===== config.mk =====
export PLATFORM = asap7
export DESIGN_NAME = oled_spi_byte_responder
export DESIGN_NICKNAME = d
export VERILOG_FILES = /design/src/rtl/oled_pkg.sv /design/src/rtl/oled_spi_clk_div.sv /design/src/rtl/oled_spi_byte_responder.sv
export SDC_FILE = /design/constraint.sdc
export NUM_CORES = 1
export LEC_CHECK = 0
export CORE_MARGIN = 1
export CORE_UTILIZATION = 28
export CORNER = BC
export DETAILED_ROUTE_END_ITERATION = 12
export DONT_BUFFER_PORTS = 1
export GPL_ROUTABILITY_DRIVEN = 0
export PLACE_DENSITY_LB_ADDON = 0.3
export SLEW_MARGIN = 20
export SYNTH_ARGS = -nofsm -noshare
export SYNTH_HDL_FRONTEND = slang
export SYNTH_HIERARCHICAL = 1
export SYNTH_MINIMUM_KEEP_SIZE = 0
export SYNTH_SLANG_ARGS = --single-unit
export TNS_END_PERCENT = 100

===== constraint.sdc =====
# times in ps, capacitances in fF
create_clock -name clock -period 414 [get_ports clock]
set_input_delay 20.7 -clock clock [delete_from_list [all_inputs] [get_ports clock]]
set_output_delay 20.7 -clock clock [all_outputs]
set_load 0.5 [all_outputs]

===== src/rtl/oled_pkg.sv =====
// Shared types and defaults for the OLED SPI byte responder.
package oled_pkg;

    typedef enum logic [2:0] {
        IDLE,
        SETUP,
        SHIFT,
        GAP,
        DONE
    } oled_state_e;

    localparam int unsigned SCLK_HALF_DEF = 5;
    localparam int unsigned CS_GAP_DEF    = 2;
    localparam logic        OLED_CMD      = 1'b0;
    localparam logic        OLED_DATA     = 1'b1;

endpackage


===== src/rtl/oled_spi_clk_div.sv =====
// SCLK half-period tick generator; restarts its count whenever enable rises.
module oled_spi_clk_div
    import oled_pkg::*;
#(
    parameter int unsigned SCLK_HALF = SCLK_HALF_DEF
) (
    input  logic clk_i,
    input  logic rst_ni,
    input  logic enable_i,
    output logic tick_o
);

    localparam logic [7:0] RELOAD = 8'(SCLK_HALF - 1);

    logic [7:0] cnt_q, cnt_d;
    logic       en_q;

    always_ff @(posedge clk_i or negedge rst_ni) begin
        if (!rst_ni) begin
            cnt_q <= RELOAD;
            en_q  <= 1'b0;
        end else begin
            cnt_q <= cnt_d;
            en_q  <= enable_i;
        end
    end

    // The enable-rise cycle only reloads; counting starts the cycle after.
    always_comb begin
        tick_o = 1'b0;
        cnt_d  = RELOAD;
        if (enable_i && en_q) begin
            if (cnt_q == '0) begin
                tick_o = 1'b1;
            end else begin
                cnt_d = cnt_q - 8'd1;
            end
        end
    end

endmodule


===== src/rtl/oled_spi_byte_responder.sv =====
// Byte handshake responder: shifts one accepted byte MSB-first to the SSD1306 over SPI mode 3.
module oled_spi_byte_responder
    import oled_pkg::*;
#(
    parameter int unsigned SCLK_HALF = SCLK_HALF_DEF,
    parameter int unsigned CS_GAP    = CS_GAP_DEF
) (
    input  logic       clock,
    input  logic       reset_n,
    input  logic [7:0] send_data,
    input  logic       send_dc_n,
    input  logic       send_data_valid,
    output logic       send_done,
    output logic       busy,
    output logic       oled_spi_clk,
    output logic       oled_spi_data,
    output logic       oled_spi_cs_n,
    output logic       oled_dc_n
);

    localparam logic [7:0] GAP_RELOAD = 8'(CS_GAP - 1);

    oled_state_e state_q, state_d;
    logic [7:0]  shreg_q, shreg_d;
    logic [2:0]  bit_q, bit_d;
    logic [7:0]  gap_q, gap_d;
    logic        sclk_q, sclk_d;
    logic        mosi_q, mosi_d;
    logic        csn_q, csn_d;
    logic        dcn_q, dcn_d;
    logic        done_q, done_d;
    logic        busy_q, busy_d;
    logic        tick;
    logic        last_edge;

    oled_spi_clk_div #(
        .SCLK_HALF(SCLK_HALF)
    ) u_clk_div (
        .clk_i   (clock),
        .rst_ni  (reset_n),
        .enable_i((state_q == SETUP) || (state_q == SHIFT)),
        .tick_o  (tick)
    );

    assign last_edge = tick && sclk_q && (bit_q == 3'd7);

    always_ff @(posedge clock or negedge reset_n) begin
        if (!reset_n) begin
            state_q <= IDLE;
            shreg_q <= '0;
            bit_q   <= '0;
            gap_q   <= '0;
            sclk_q  <= 1'b1;
            mosi_q  <= 1'b0;
            csn_q   <= 1'b1;
            dcn_q   <= OLED_DATA;
            done_q  <= 1'b0;
            busy_q  <= 1'b0;
        end else begin
            state_q <= state_d;
            shreg_q <= shreg_d;
            bit_q   <= bit_d;
            gap_q   <= gap_d;
            sclk_q  <= sclk_d;
            mosi_q  <= mosi_d;
            csn_q   <= csn_d;
            dcn_q   <= dcn_d;
            done_q  <= done_d;
            busy_q  <= busy_d;
        end
    end

    always_comb begin
        state_d = state_q;
        case (state_q)
            IDLE:    if (send_data_valid) state_d = SETUP;
            SETUP:   if (tick) state_d = SHIFT;
            SHIFT:   if (last_edge) state_d = (CS_GAP == 0) ? DONE : GAP;
            GAP:     if (gap_q == '0) state_d = DONE;
            DONE:    if (!send_data_valid) state_d = IDLE;
            default: state_d = IDLE;
        endcase
    end

    always_comb begin
        shreg_d = shreg_q;
        bit_d   = bit_q;
        gap_d   = gap_q;
        sclk_d  = sclk_q;
        mosi_d  = mosi_q;
        csn_d   = csn_q;
        dcn_d   = dcn_q;
        done_d  = done_q;
        busy_d  = busy_q;
        case (state_q)
            IDLE: begin
                if (send_data_valid) begin
                    shreg_d = send_data;
                    dcn_d   = send_dc_n;
                    csn_d   = 1'b0;
                    mosi_d  = send_data[7];
                    sclk_d  = 1'b1;
                    busy_d  = 1'b1;
                    bit_d   = '0;
                end
            end
            SETUP: begin
                if (tick) begin
                    sclk_d = 1'b0;
                    bit_d  = '0;
                end
            end
            SHIFT: begin
                // Falling edge advances MOSI; bit7 was driven at acceptance.
                if (tick) begin
                    if (!sclk_q) begin
                        sclk_d = 1'b1;
                    end else if (bit_q == 3'd7) begin
                        csn_d  = 1'b1;
                        bit_d  = '0;
                        gap_d  = GAP_RELOAD;
                        done_d = (CS_GAP == 0);
                    end else begin
                        sclk_d  = 1'b0;
                        bit_d   = bit_q + 3'd1;
                        shreg_d = {shreg_q[6:0], 1'b0};
                        mosi_d  = shreg_q[6];
                    end
                end
            end
            GAP: begin
                if (gap_q == '0) begin
                    done_d = 1'b1;
                end else begin
                    gap_d = gap_q - 8'd1;
                end
            end
            DONE: begin
                if (!send_data_valid) begin
                    done_d = 1'b0;
                    busy_d = 1'b0;
                end
            end
            default: ;
        endcase
    end

    assign send_done     = done_q;
    assign busy          = busy_q;
    assign oled_spi_clk  = sclk_q;
    assign oled_spi_data = mosi_q;
    assign oled_spi_cs_n = csn_q;
    assign oled_dc_n     = dcn_q;

endmodule

Word level (Yosys, flattened, before mapping)
Cells that the tools add are included.
{"block": "word_totals", "out_inout_bits": 6, "ff_bits": 36}
{"block": "classes", "add_sub_neg": 3, "n_reduce_logical": 21, "n_eq_ne": 15, "muxes": 49}
{"cell": "2-to-1 mux 8 bit", "count": 6}
{"cell": "2-to-1 mux 3 bit", "count": 10}
{"cell": "2-to-1 mux 7 bit", "count": 4}
{"cell": "AND reduction 5 bit", "count": 5}
{"cell": "2-to-1 mux 1 bit", "count": 20}
{"cell": "!= test 2 bit (second input constant)", "count": 9}
{"cell": "logical NOT 8 bit", "count": 2}
{"cell": "case mux 8 bit (2 select lines)", "count": 1}
{"cell": "subtractor 8 x 1 -> 8 bit (second input constant)", "count": 2}
{"cell": "case mux 3 bit (5 select lines)", "count": 1}
{"cell": "case mux 7 bit (2 select lines)", "count": 1}
{"cell": "case mux 3 bit (3 select lines)", "count": 1}
{"cell": "equality test 3 x 2 -> 1 bit (second input constant)", "count": 2}
{"cell": "equality test 3 bit (second input constant)", "count": 2}
{"cell": "case mux 1 bit (2 select lines)", "count": 3}
{"cell": "case mux 1 bit (3 select lines)", "count": 2}
{"cell": "AND reduction 6 bit", "count": 1}
{"cell": "nonzero test 2 bit", "count": 3}
{"cell": "nonzero test 3 bit", "count": 2}
{"cell": "AND reduction 4 bit", "count": 1}
{"cell": "adder 3 x 1 -> 3 bit (second input constant)", "count": 1}
{"cell": "equality test 3 x 1 -> 1 bit (second input constant)", "count": 1}
{"cell": "logical AND 1 bit", "count": 3}
{"cell": "logical NOT 3 bit", "count": 1}
{"cell": "other kinds (4)", "count": 4}

Logic depth before layout (Yosys ltp)
Gate-level depths: netlist (run 1).
{"block": "depth", "depth_word": 8, "ltp_mapped": 13}

By module
Netlist (run 1), hierarchy kept.
{"mod": "oled_spi_byte_responder", "area_per_inst_um2": 23.809, "seq_area_each_um2": 10.235, "cells_each": 169, "n_inst": 1}
{"mod": "oled_spi_clk_div", "area_per_inst_um2": 6.299, "seq_area_each_um2": 3.412, "cells_each": 37, "n_inst": 1}

Least setup slack after synthesis (run 1)
Ideal clock, no wire load.
{"block": "synth_timing", "kind": "reg2reg", "from": "reg state_q[1]", "to": "reg shreg_q[1]", "synth_period_minus_slack_ps": 300.5, "arrival_time_ps": 285.9, "stages_incl_launch_ff": 14, "path_buffers": 3, "required_time_ps": 399.4, "slack_ps": 113.5, "setup_ps": 14.6, "path_cell_list": "DFFASRHQNx1 BUFx3 XOR2x2 AND2x2 INVx1 NOR2x1 AND3x1 INVx1 OR4x1 AO21x1 BUFx3 BUFx6f NAND2x1 OA21x2"}
{"block": "synth_via", "elab_chain_cells": 6, "word_cells_on_any_way": 13}
{"item": "start, declared", "line_no": "oled_spi_byte_responder.sv:23", "source": "oled_state_e state_q, state_d;"}
{"item": "start signal, assigned", "line_no": "oled_spi_byte_responder.sv:60", "source": "state_q <= state_d;"}
{"item": "equality test 3 x 1 -> 1 bit or equality test 3 x 2 -> 1 bit (tied branches)", "line_no": "oled_spi_byte_responder.sv:41", "source": ".enable_i((state_q == SETUP) || (state_q == SHIFT)),"}
{"item": "logical OR 1 bit *", "line_no": "oled_spi_byte_responder.sv:41"}
{"item": "logical AND 1 bit *", "line_no": "oled_spi_clk_div.sv:32", "source": "if (enable_i && en_q) begin"}
{"item": "2-to-1 mux 1 bit *", "line_no": "oled_spi_clk_div.sv:32"}
{"item": "net tick", "line_no": "oled_spi_byte_responder.sv:33", "source": "logic tick;"}
{"item": "!= test 2 bit (no line) *"}
{"item": "AND reduction 5 bit (no line) *"}
{"item": "end signal, assigned", "line_no": "oled_spi_byte_responder.sv:61", "source": "shreg_q <= shreg_d;"}
{"item": "end, declared", "line_no": "oled_spi_byte_responder.sv:24", "source": "logic [7:0] shreg_q, shreg_d;"}
The timed path passes the listed nets; every way through them passes the cells marked *.
A chain may end at the register's enable or synchronous reset.

Worst setup path after layout (run 1)
{"block": "layout_timing", "from": "reg state_q[0]", "to": "reg shreg_q[0]"}
Same word-level chain as after synthesis.

==> results.md, run 1 <==
Route:
- The number of nets still failing antenna checks after routing is 0.
- The total wire length is 488 um.
- The detailed router finished its first iteration with 35 violations.
- The average vias per placed instance is 5.88.
- The pre-antenna-repair detailed-routing pass consisted of 3 iterations.
- The detailed-route wire length per cell is 1.49 um.
- The routed wire length on M3 is 236 um.
- The total DRC errors in the routed layout is 0.
- For this block, the via count after detailed routing is 1924.
- The total M4 wirelength after detailed routing is 23 um.
- The length of routed wiring on M2 is 209 um.

Setup path:
- In this design, the stage delay of the slowest critical-path cell is 46 ps.
- Of all nets on the critical path, the largest fanout is 15.
- The signal on the critical path passes through BUFx3, XOR2x2, AND2x2, INVx1, NOR2x1, AND3x1, INVx1, OR4x1, AO21x1, AO32x1, BUFx2.
- STA classifies the critical path endpoint as a flop.
- The cell occurring most often along the worst timing path is INVx1.
- The kind of cell adding the most delay to the critical path is simple AND/OR/NAND/NOR gates.
- The arrival time of the worst setup path is 357 ps.
- The cell with the largest stage delay on the worst path is AO21x1.
- The startpoint kind of the worst setup timing path is a flop.
- The worst path required time is 449 ps.
- The number of buffers and inverters on the critical path is 4.
- The worst setup path is of the reg2reg kind.

Clock tree:
- The number of clock sinks is 36.
- In this run the clock root is driven by a BUFx2.
- The H-tree was split into 2 levels.
- The clock tree buffer depth is 2.
- For the worst-skew pair, the clock arrives at the later sink with an insertion delay of 37 ps.
- After clock tree synthesis, the clock-pin slew on the worst setup and hold paths is 20 ps.
- Once the clock tree was built, the setup fixing pass inserted 0 buffers.
- Counting the buffers created by CTS gives 5.
- TritonCTS built the clock tree.

Placement:
- The wire-length estimate of the detail-placed layout is 359 um.
- The total of buffers placed on input and output ports is 0.
- The placed instance count is 310.

Finish:
- Once layout is complete, the cells apart from fillers number 327.
- Compared with the post-synthesis result, the final layout area differs by 14.1%.
- The area of the multi-input gates is 14.6 sq um.
- 0 antenna diodes ended up in the layout.
- The final layout contains 265 nets.
- The share of layout cells above drive strength 1 is 26.3%.
- Registers take 13.6 sq um.
- Fill cells in the final layout number 496.

Global route:
- The number of global-route vias before repair is 1816.
- The aggregate global-route resource usage is 4.07%.
- The global route total overflow is 0.
- The maximum number of pins on one net before global-route repair is 37.
- The first global-routing pass estimated 805 um of wire.

Floorplanning:
- The die height is 12.4 um.
- The starting density of the core is 28.5%.
- The width of the die is 12.4 um.
- 18 I/O pins were placed.
- In this run the core area contains 38 standard-cell rows.
- The core outline area is 106 sq um.
- The die area is 153 sq um.

Pwr:
- VDD sags by at most 1.09 mV.
- The leakage power is 17.4 nW.
- In this run the power density over the cells is 4040 nW/um^2.
- Total power for the finished layout comes to 0.139 mW.

Timing:
- For this run, the top clock speed supported by timing is 3110 MHz.
- The final critical-path required period is 321 ps.
- The total negative setup slack is 0 ps.
- The worst path uses 77.6% of the clock period.
- The setup violation total in the final timing report is 0.
- The number of failing hold endpoints at the final stage is 0.
- The number of pins exceeding their max-slew limit in the final report came to 0.
- The worst clock skew on the final layout is 3.41 ps.
- At the pin with the least slew margin, the transition time is 119 ps.
- Setup repair after global routing left no endpoint under its margin.
- The max-slew headroom at the worst pin is 62.8%.

Logic synthesis:
- The share of the synthesized area in compound gates (AO/OA/AOI/OAI) is 23.0%.
- For this run, the register share of the synthesized area comes to 45.3%.
- The most common cell in the netlist is DFFASRHQNx1.
- In the post-synthesis netlist, the biggest area contributors are DFFASRHQNx1, OA21x2, AO21x1.
- In the synthesized netlist, the number of instances is 206.
- The per-instance average area after synthesis is 0.146 sq um.
- The synthesized netlist devotes 23.7% of its cell area to simple gates.
- The largest family of logic cells by synthesized area is simple AND/OR/NAND/NOR gates.
- After synthesis, the netlist uses 36 different library cells.
- Sorting the synthesized cells by how often they occur yields DFFASRHQNx1, INVx1, AO21x1, OA21x2.
- In the synthesized netlist the dominant register cell turns out to be DFFASRHQNx1.
- Of the post-synthesis cell area, the dominant cell type holds 45.3%.
- The biggest area contributor in the post-synthesis netlist is DFFASRHQNx1.
- The register bit total from synthesis is 36.
- The fraction of the mapped netlist area in adder cells is 0%.
- The share of synthesized flip-flops with an asynchronous set or reset is 100%.
- The number of synthesis warnings is 33.
- The cell area after synthesis is 30.1 sq um.
- Summing the areas of all xor and xnor instances in the mapped netlist gives 1.65% of the synthesized area.

Outcome:
- The flow ran to the end, and the final reports show no timing, DRC or antenna violations.

Job:
- The count of maximum capacitance violations is 0.

Worst hold path:
- The tightest min-delay check is of the in2reg type.
==> timing repair <==
action / 4_1_cts / 5_1_grt
resized for setup: 0 / 0
hold buffers: 12 / 0
endpoints found under the hold margin: 45 / 0
==> power by group <==
group	internal, mW	switching, mW
logic	0.00189	0.00627
registers	0.0757	0
clock network	0.0165	0.0385
total	0.0940	0.0448
==> cell usage in the layout (no fill, tap or decap), types with 2 or more instances in the layout <==
master,synthesis,layout
BUFx2,1,17
DFFASRHQNx1,36,36
AO32x1,2,2
AO21x1,20,20
OA21x2,18,18
INVx1,22,22
OR3x1,2,2
AO22x1,2,2
OA211x2,6,6
OR4x1,4,4
XOR2x2,2,2
AND5x1,2,2
AO21x2,2,2
NOR2x1,17,17
NOR3x1,3,3
AND2x2,9,9
AND4x2,2,2
AND3x1,4,4
BUFx3,3,2
NAND2x1,17,17
AOI21x1,7,7
AND4x1,3,3
OAI21x1,6,6
TIEHIx1,2,36
==> registers in the layout, summed over array words and instances, names as in the netlist <==
signal           cells
oled_spi_cs_n        1
shreg_q              7
oled_spi_clk         1
send_done            1
oled_spi_data        1
gap_q                8
state_q              3
u_clk_div/cnt_q      8
oled_dc_n            1
busy                 1
u_clk_div/en_q       1
bit_q                3
==> logic make-up (layout without fill, tap and decap cells) <==
group | count (synthesis) | count (layout)
compound gates | 65 | 65
simple gates | 70 | 70
flops | 36 | 36
xor+xnor | 3 | 3
buf+inv | 30 | 41
other cells | 2 | 36
==> per-layer routing <==
metal	GRT usage, %	vias up	share of wire [%]
M1	-	757	-
M2	9.56	1082	43
M3	7.89	63	48
M4	1.11	22	4.7
M5	1.36	0	3.7
M6	0	0	0
M7	0	-	0
==> cell type report <==
cell class	instances	area share, %
multi-input combinational	138	42.3
inverter	22	2.80
sequential	36	39.7
tap	76	6.45
timing repair buffer	14	3.05
clock buffer	5	1.06
tie	36	4.58
==> metrics by stage <==
stage	worst slack (ps)	cell area, sq um	hold slack (ps)	util (%)
floorplan	113	31.6	-5.09	-
global placement	106	33.1	4.43	31.3
detailed placement	101	33.1	4.39	31.3
CTS	93.5	34.4	1.22	32.5
global route	83.6	34.4	1.05	32.5
finish	92.7	34.4	2.43	32.5
==> path summary, 6_finish.rpt <==
kind                                  from          to  slack [ps]  cells past startpoint
setup / recovery                state_q[0]  shreg_q[0]          93                     11
hold / removal             send_data_valid  state_q[2]           2                      2
hold reg to reg                   gap_q[7]    gap_q[7]          38                      1
min in group asynchronous          reset_n  shreg_q[5]           3                      1
max in group asynchronous          reset_n   oled_dc_n         360                      1
setup reg to reg                state_q[0]  shreg_q[0]          93                     11
(Power assumes the default switching activity.)
==> inputs of run 2 (changes only) <==
==> constraint.sdc (replaced) <==
# times in ps, capacitances in fF
create_clock -name clock -period 340 [get_ports clock]
set_input_delay 17 -clock clock [delete_from_list [all_inputs] [get_ports clock]]
set_output_delay 17 -clock clock [all_outputs]
set_load 0.5 [all_outputs]
==> run 2 against run 1 <==
  * The flow now finishes with violations (negative hold slack)
  * Via count up 2.2%
  * Sequential share of layout area decreased by 0.18 points
  * Sequential cell count unchanged
  * Die area stayed put
  * Setup slack got worse by 54 ps
  * Global-route usage up 0.27 points
  * Non-clock buffer count increased by 2
  * Fmax grew 6.6%
  * Final cell count increased by 0.61%
  * Clock skew is 0.17 ps higher
==> results.md, run 2 (same netlist as run 1, synthesis figures left out) <==
Outcome:
- The flow ran to the end, but the final reports show violations.
- The final reports fail on negative hold slack.

Setup path:
- By startpoint and endpoint, the worst setup path is classified as reg2reg.
- The arrival time of the worst setup path was 336 ps (-21 ps).
- The startpoint of the worst register-to-register path is state_q[1].
- The cell occurring most often along the worst timing path is INVx1.
- The kind of cell adding the most delay to the critical path is simple AND/OR/NAND/NOR gates.
- STA classifies the critical path endpoint as a flop.
- The worst path required time is 374 ps (-75 ps).
- The cell with the largest stage delay on the worst path is DFFASRHQNx1.
- The worst setup path is launched from a flop.
- The number of buffers and inverters on the critical path is 3 (-1).
- The critical path starts at state_q[1].
- The largest fanout on the critical path is 15 (unchanged).
- Walking the worst path, the cells encountered are XOR2x2, AND2x2, INVx1, NOR2x1, AND3x1, INVx1, OR4x1, AO21x1, AO32x1, BUFx2.
- The worst stage delay on the critical path is 47 ps (about the same).

Clock tree:
- The clock tree buffer depth is 2 (unchanged).
- The latest clock arrival within the worst-skew pair is 38 ps (about the same).
- The depth of the CTS H-tree is 2 (unchanged).
- The total clock buffers created by CTS came to 5 (unchanged).
- The count of instances resized after the clock tree is built came to 0 (unchanged).
- Clock tree synthesis selected as its root buffer the cell BUFx2.
- The number of clock sinks is 36 (unchanged).
- The post-CTS clock slew at the launch and capture registers of the worst setup and hold paths is 21 ps (about the same).
- TritonCTS built the clock tree.

Placement:
- The total of buffers placed on input and output ports is 0 (unchanged).
- The post-detailed-placement cell area was 33.2 sq um (+0.26%).
- The half-perimeter wire length after detailed placement is 374 um (+4.3%).
- The post-place setup slack was 47.6 ps (-53.7 ps).

Finish:
- The final design utilization was 32.6% (+0.15 points).
- The final net count is 267 (+0.75%).
- The number of diodes is 0 (unchanged).
- Relative to the synthesized area, the layout overhead comes to 14.7%.
- The share of layout cells above drive strength 1 is 26.9% (+0.58 points).
- The final design instance area without fill was 34.5 sq um (+0.47%).
- The largest registers in the layout are gap_q x8, u_clk_div/cnt_q x8, shreg_q x7.
- Leaving out fill and tap cells, the most frequent cells in the layout are DFFASRHQNx1, TIEHIx1, INVx1.

Floorplanning:
- The width of the die came to 12.4 um (unchanged).
- The core outline area is 106 sq um (unchanged).
- The number of top-level pins was 18 (unchanged).
- The die height is 12.4 um (unchanged).
- The die area came to 153 sq um (unchanged).
- The number of core rows is 38 (unchanged).
- The starting density of the core is 28.5% (unchanged).

Global route:
- The aggregate global-route resource usage is 4.33% (+0.27 points).
- The number of global-route vias before repair is 1874 (+3.2%).
- The global route total overflow is 0 (unchanged).
- The global-route wire length before repair is 864 um (+7.3%).
- The maximum number of pins on one net before global-route repair was 37 (unchanged).

Route:
- The average vias per placed instance is 5.98 (+1.6%).
- The length of routed wiring on M2 is 204 um (-2.4%).
- The total DRC errors in the routed layout is 0 (unchanged).
- The number of nets still failing antenna checks after routing was 0 (unchanged).
- The total wire length came to 513 um (+5.1%).
- The total via count in the routed design was 1967 (+2.2%).
- The detailed-route wire length per cell came to 1.56 um (+4.5%).
- The iteration-0 DRC count of the detailed router is 85 (+140%).
- The number of detailed-route iterations in the first pass is 4 (+1).
- The routed wire length on M3 is 260 um (+10%).
- The total M4 wirelength after detailed routing was 29 um (+26%).

Timing:
- The worst clock skew on the final layout was 3.58 ps (+0.168 ps).
- The ratio of final minimum period to clock period is 88.7% (+11 points).
- The number of failing hold endpoints at the final stage was 4 (+4).
- The number of pins exceeding their max-slew limit in the final report is 0 (unchanged).
- The setup violation total in the final timing report is 0 (unchanged).
- The worst setup margin was 38.6 ps (-54.1 ps).
- The worst hold-check slack was -0.542 ps (-2.97 ps).
- The total negative setup slack was 0 ps (unchanged).
- The final critical-path required period was 301 ps (-19.9 ps).
- Setup repair after global routing left no endpoint under its margin.
- The transition time of the tightest slew-check pin is 120 ps (+1.05 ps).
- The max-slew headroom at the worst pin is 62.5% (-0.33 points).
- The highest achievable clock rate came to 3320 MHz (+6.6%).

Pwr:
- The leakage power came to 17.6 nW (+1.2%).
- The power density of the placed cells is 4940 nW/um^2 (+22%).
- The largest voltage drop on the vdd net is 1.33 mV (+22%).

Job:
- The count of maximum capacitance violations is 0 (unchanged).

Worst hold path:
- The worst hold path class is in2async.
-- run 2: where the power goes --
group / leakage [nW] / internal, mW / switching (mW)
Combinational: 13.6 / 0.00249 / 0.00782
Clock: 0.217 / 0.0200 / 0.0481
Sequential: 3.74 / 0.0921 / 0
-- run 2: routing by layer --
| layer | part of all wire (%) | up-vias | global-route usage [%] |
|---|---|---|---|
| M1 | - | 760 | - |
| M2 | 40 | 1107 | 9.96 |
| M3 | 51 | 79 | 8.82 |
| M4 | 5.7 | 21 | 1.08 |
| M5 | 3.5 | 0 | 1.25 |
| M6 | 0 | 0 | 0 |
| M7 | 0 | - | 0 |
-- run 2: final cells by class --
class                   count  area, sq um
repair buffers             16         1.21
inverters                  22        0.962
multi-input cells         138         14.6
flip-flops and latches     36         13.6
fillers                   499         71.3
clock buffers               5        0.365
tie cells                  36         1.57
well taps                  76         2.22
-- run 2: worst paths after layout --
kind                            endpoint  slack, ps  cells after the start
max                           shreg_q[0]         39                     10
min                           shreg_q[4]       -0.5                      1
max reg2reg                   shreg_q[0]         39                     10
min reg2reg                     gap_q[7]         38                      1
max in group asynchronous  oled_spi_cs_n        290                      1
min in group clock             oled_dc_n          2                      3
-- run 2: what timing repair did --
item	in CTS	in global routing
hold endpoints to repair	47	0
hold buffers	13	0
setup buffers	0	0
-- run 2: through the flow --
step                hold slack (ps)  std cells  power [mW]
CTS                           0.683        329       0.173
finish                       -0.542        329       0.171
detailed placement            0.451        311      0.0994
floorplan                     -8.79        240      0.0993
global route                  0.441        329       0.178
global placement              0.830        311      0.0994
==> inputs of run 3 (changes only) <==
--- a/config.mk
+++ b/config.mk
@@ -12,7 +12,7 @@
 export DONT_BUFFER_PORTS = 1
 export GPL_ROUTABILITY_DRIVEN = 0
 export PLACE_DENSITY_LB_ADDON = 0.3
-export SLEW_MARGIN = 20
+export SLEW_MARGIN = 15
 export SYNTH_ARGS = -nofsm -noshare
 export SYNTH_HDL_FRONTEND = slang
 export SYNTH_HIERARCHICAL = 1
==> constraint.sdc (replaced) <==
# times in ps, capacitances in fF
create_clock -name clock -period 270 [get_ports clock]
set_input_delay 13.5 -clock clock [delete_from_list [all_inputs] [get_ports clock]]
set_output_delay 13.5 -clock clock [all_outputs]
set_load 0.5 [all_outputs]
==> run 3 against run 2 <==
  * The run now ends clean
  * Worst hold slack improved by 6.7 ps
  * Global-route usage barely moved
  * Non-clock buffer count rose by 13
  * Sequential cell count did not move
  * Final cell count rose by 4.9%
  * Critical endpoint is now shreg_q[4]
  * Highest routed layer unchanged
==> results.md, run 3 (same netlist as run 1, synthesis figures left out) <==
Pwr:
- The leakage power is 19.1 nW (+9.0%).
- The largest voltage drop on the vdd net was 2.23 mV (+68%).
- The power density of the placed cells is 6830 nW/um^2 (+38%).

Setup path:
- STA classifies the critical path startpoint as a flop.
- STA classifies the critical path endpoint as a flop.
- The length in cells of the worst reg-to-reg path is 10 (unchanged).
- The startpoint identified for the worst register-to-register timing path is state_q[1].
- The worst setup path is of the reg2reg kind.
- The worst-case register-to-register setup slack was 17 ps (-21 ps).
- The arrival time of the worst setup path is 277 ps (-59 ps).
- The worst path required time is 294 ps (-80 ps).
- The largest fanout on the critical path was 15 (unchanged).
- The critical path starts at state_q[1].
- The end of the worst register-to-register path is shreg_q[4].

Timing:
- The highest achievable clock rate is 3960 MHz (+19%).
- The transition time of the tightest slew-check pin is 122 ps (+2.44 ps).
- The worst hold-check slack is 6.18 ps (+6.73 ps).
- The final critical-path required period was 253 ps (-48.7 ps).
- The total negative setup slack is 0 ps (unchanged).
- The number of pins exceeding their max-slew limit in the final report is 0 (unchanged).
- The max-slew headroom at the worst pin is 61.7% (-0.76 points).
- The setup violation total in the final timing report is 0 (unchanged).
- Setup repair after global routing left no endpoint under its margin.
- The ratio of final minimum period to clock period was 93.6% (+5.0 points).
- The worst setup margin came to 17.3 ps (-21.3 ps).
- The worst clock skew on the final layout is 3.80 ps (+0.224 ps).
- The number of failing hold endpoints at the final stage is 0 (-4).

Global route:
- The routing usage on M4 is 1.34% (+0.26 points).
- The routing usage on M3 came to 8.58% (-0.24 points).
- The global route total overflow is 0 (unchanged).
- The number of global-route vias before repair is 1923 (+2.6%).
- The aggregate global-route resource usage is 4.37% (+0.032 points).
- The layer with the highest usage after global routing is M2.
- The global routing M2 resource utilization is 9.64% (-0.32 points).
- The maximum number of pins on one net before global-route repair was 37 (unchanged).
- The global-route wire length before repair came to 858 um (-0.69%).

Route:
- The total DRC errors in the routed layout came to 0 (unchanged).
- The average vias per placed instance is 5.79 (-3.1%).
- The number of detailed-route iterations in the first pass came to 3 (-1).
- The number of nets still failing antenna checks after routing is 0 (unchanged).
- The iteration-0 DRC count of the detailed router came to 37 (-56%).
- The total wire length is 517 um (+0.78%).
- The total via count in the routed design is 1999 (+1.6%).
- The detailed-route wire length per cell was 1.50 um (-3.9%).

Placement:
- The total of buffers placed on input and output ports is 0 (unchanged).
- The post-detailed-placement cell area was 33.7 sq um (+1.5%).
- The half-perimeter wire length after detailed placement is 367 um (-2.0%).
- The post-place setup slack is 9.30 ps (-38.3 ps).
- The placed instance count is 313 (+0.64%).

Clock tree:
- The TritonCTS clock tree is done.
- The clock tree buffer depth is 2 (unchanged).
- The post-CTS clock slew at the launch and capture registers of the worst setup and hold paths came to 25 ps (+3 ps).
- CTS placed an instance of BUFx2 at the clock tree root.
- The total clock buffers created by CTS is 5 (unchanged).
- The number of clock sinks is 36 (unchanged).
- The latest clock arrival within the worst-skew pair is 38 ps (about the same).
- The depth of the CTS H-tree is 2 (unchanged).

Job:
- The count of maximum capacitance violations is 0 (unchanged).

Floorplanning:
- The number of top-level pins came to 18 (unchanged).
- The number of core rows came to 38 (unchanged).
- The starting density of the core is 28.5% (unchanged).
- The core outline area is 106 sq um (unchanged).
- The die height is 12.4 um (unchanged).
- The width of the die is 12.4 um (unchanged).
- The die area was 153 sq um (unchanged).

Finish:
- The share of layout cells above drive strength 1 is 33.1% (+6.2 points).
- Relative to the synthesized area, the layout overhead comes to 20.1%.
- The count of placed standard cells in the final layout, fillers left out was 345 (+4.9%).
- The final net count came to 280 (+4.9%).
- The number of diodes is 0 (unchanged).
- In the final layout, the registers with the most flip-flops are gap_q x8, u_clk_div/cnt_q x8, shreg_q x7.
- Leaving out fill and tap cells, the most frequent cells in the layout are DFFASRHQNx1, TIEHIx1, BUFx2.
- The final design instance area without fill came to 36.2 sq um (+4.7%).

Outcome:
- The run finished with clean final reports.

Worst hold path:
- The path class of the tightest hold or removal check is in2async.
==> run 3: changes by cell type in the layout (fill, tap and decap cells not counted), sizes merged <==
| cell | before | now |
|---|---|---|
| BUF | 21 | 37 |
==> run 3: critical path: stages (launching register included) <==
cell	delay [ps]
DFFASRHQNx1	47
XOR2x2	28
AND2x4	16
INVx4	6
NOR2x2	11
AND3x4	26
INVx4	7
OR4x1	25
AO21x2	34
NAND2x1	14
OA21x2	17
==> run 3: how the worst max path moves through the flow <==
stage          slack [ps]  cells past startpoint          to
3_3_place_gp           12                     10  shreg_q[5]
6_report               17                     10  shreg_q[4]
3_5_place_dp            9                     10  shreg_q[4]
4_1_cts                 3                     10  shreg_q[4]
5_1_grt                13                     10  shreg_q[6]
2_1_floorplan          -2                     13  shreg_q[1]
==> run 3: cell type report <==
type                       instances  area, sq um
fill                             518         69.7
multi-input combinational        138         14.8
sequential                        36         13.6
tap                               76         2.22
timing repair buffer              29         2.19
tie                               36         1.57
inverter                          22         1.05
clock buffer                       8        0.685
==> run 3: repair_timing <==
| action | in CTS | in global routing |
|---|---|---|
| setup buffers | 0 | 0 |
| hold buffers | 20 | 4 |
| setup endpoints to repair | 0 | 7 |
| resized for setup | 0 | 1 |
| hold endpoints to repair | 47 | 4 |
==> run 3: stage by stage <==
step	power, mW	util, %
floorplan	0.125	-
global placement	0.125	31.9
detailed placement	0.125	31.9
CTS	0.249	33.9
global route	0.258	34.2
finish	0.247	34.2
==> run 3: routing by layer <==
layer / wire, um / vias up / share of wire, %
M4: 27 / 24 / 5.2
M5: 26 / 0 / 5.0
M2: 208 / 1126 / 40
M6: 0 / 0 / 0
M7: 0 / - / 0
M3: 255 / 60 / 49
M1: - / 789 / -
==> run 3: power breakdown <==
part	internal (mW)	total, mW	leakage [nW]	switching (mW)
clock	0.0509	0.115	0.457	0.0642
sequential	0.116	0.116	3.74	0
combinational	0.00531	0.0159	14.9	0.0106
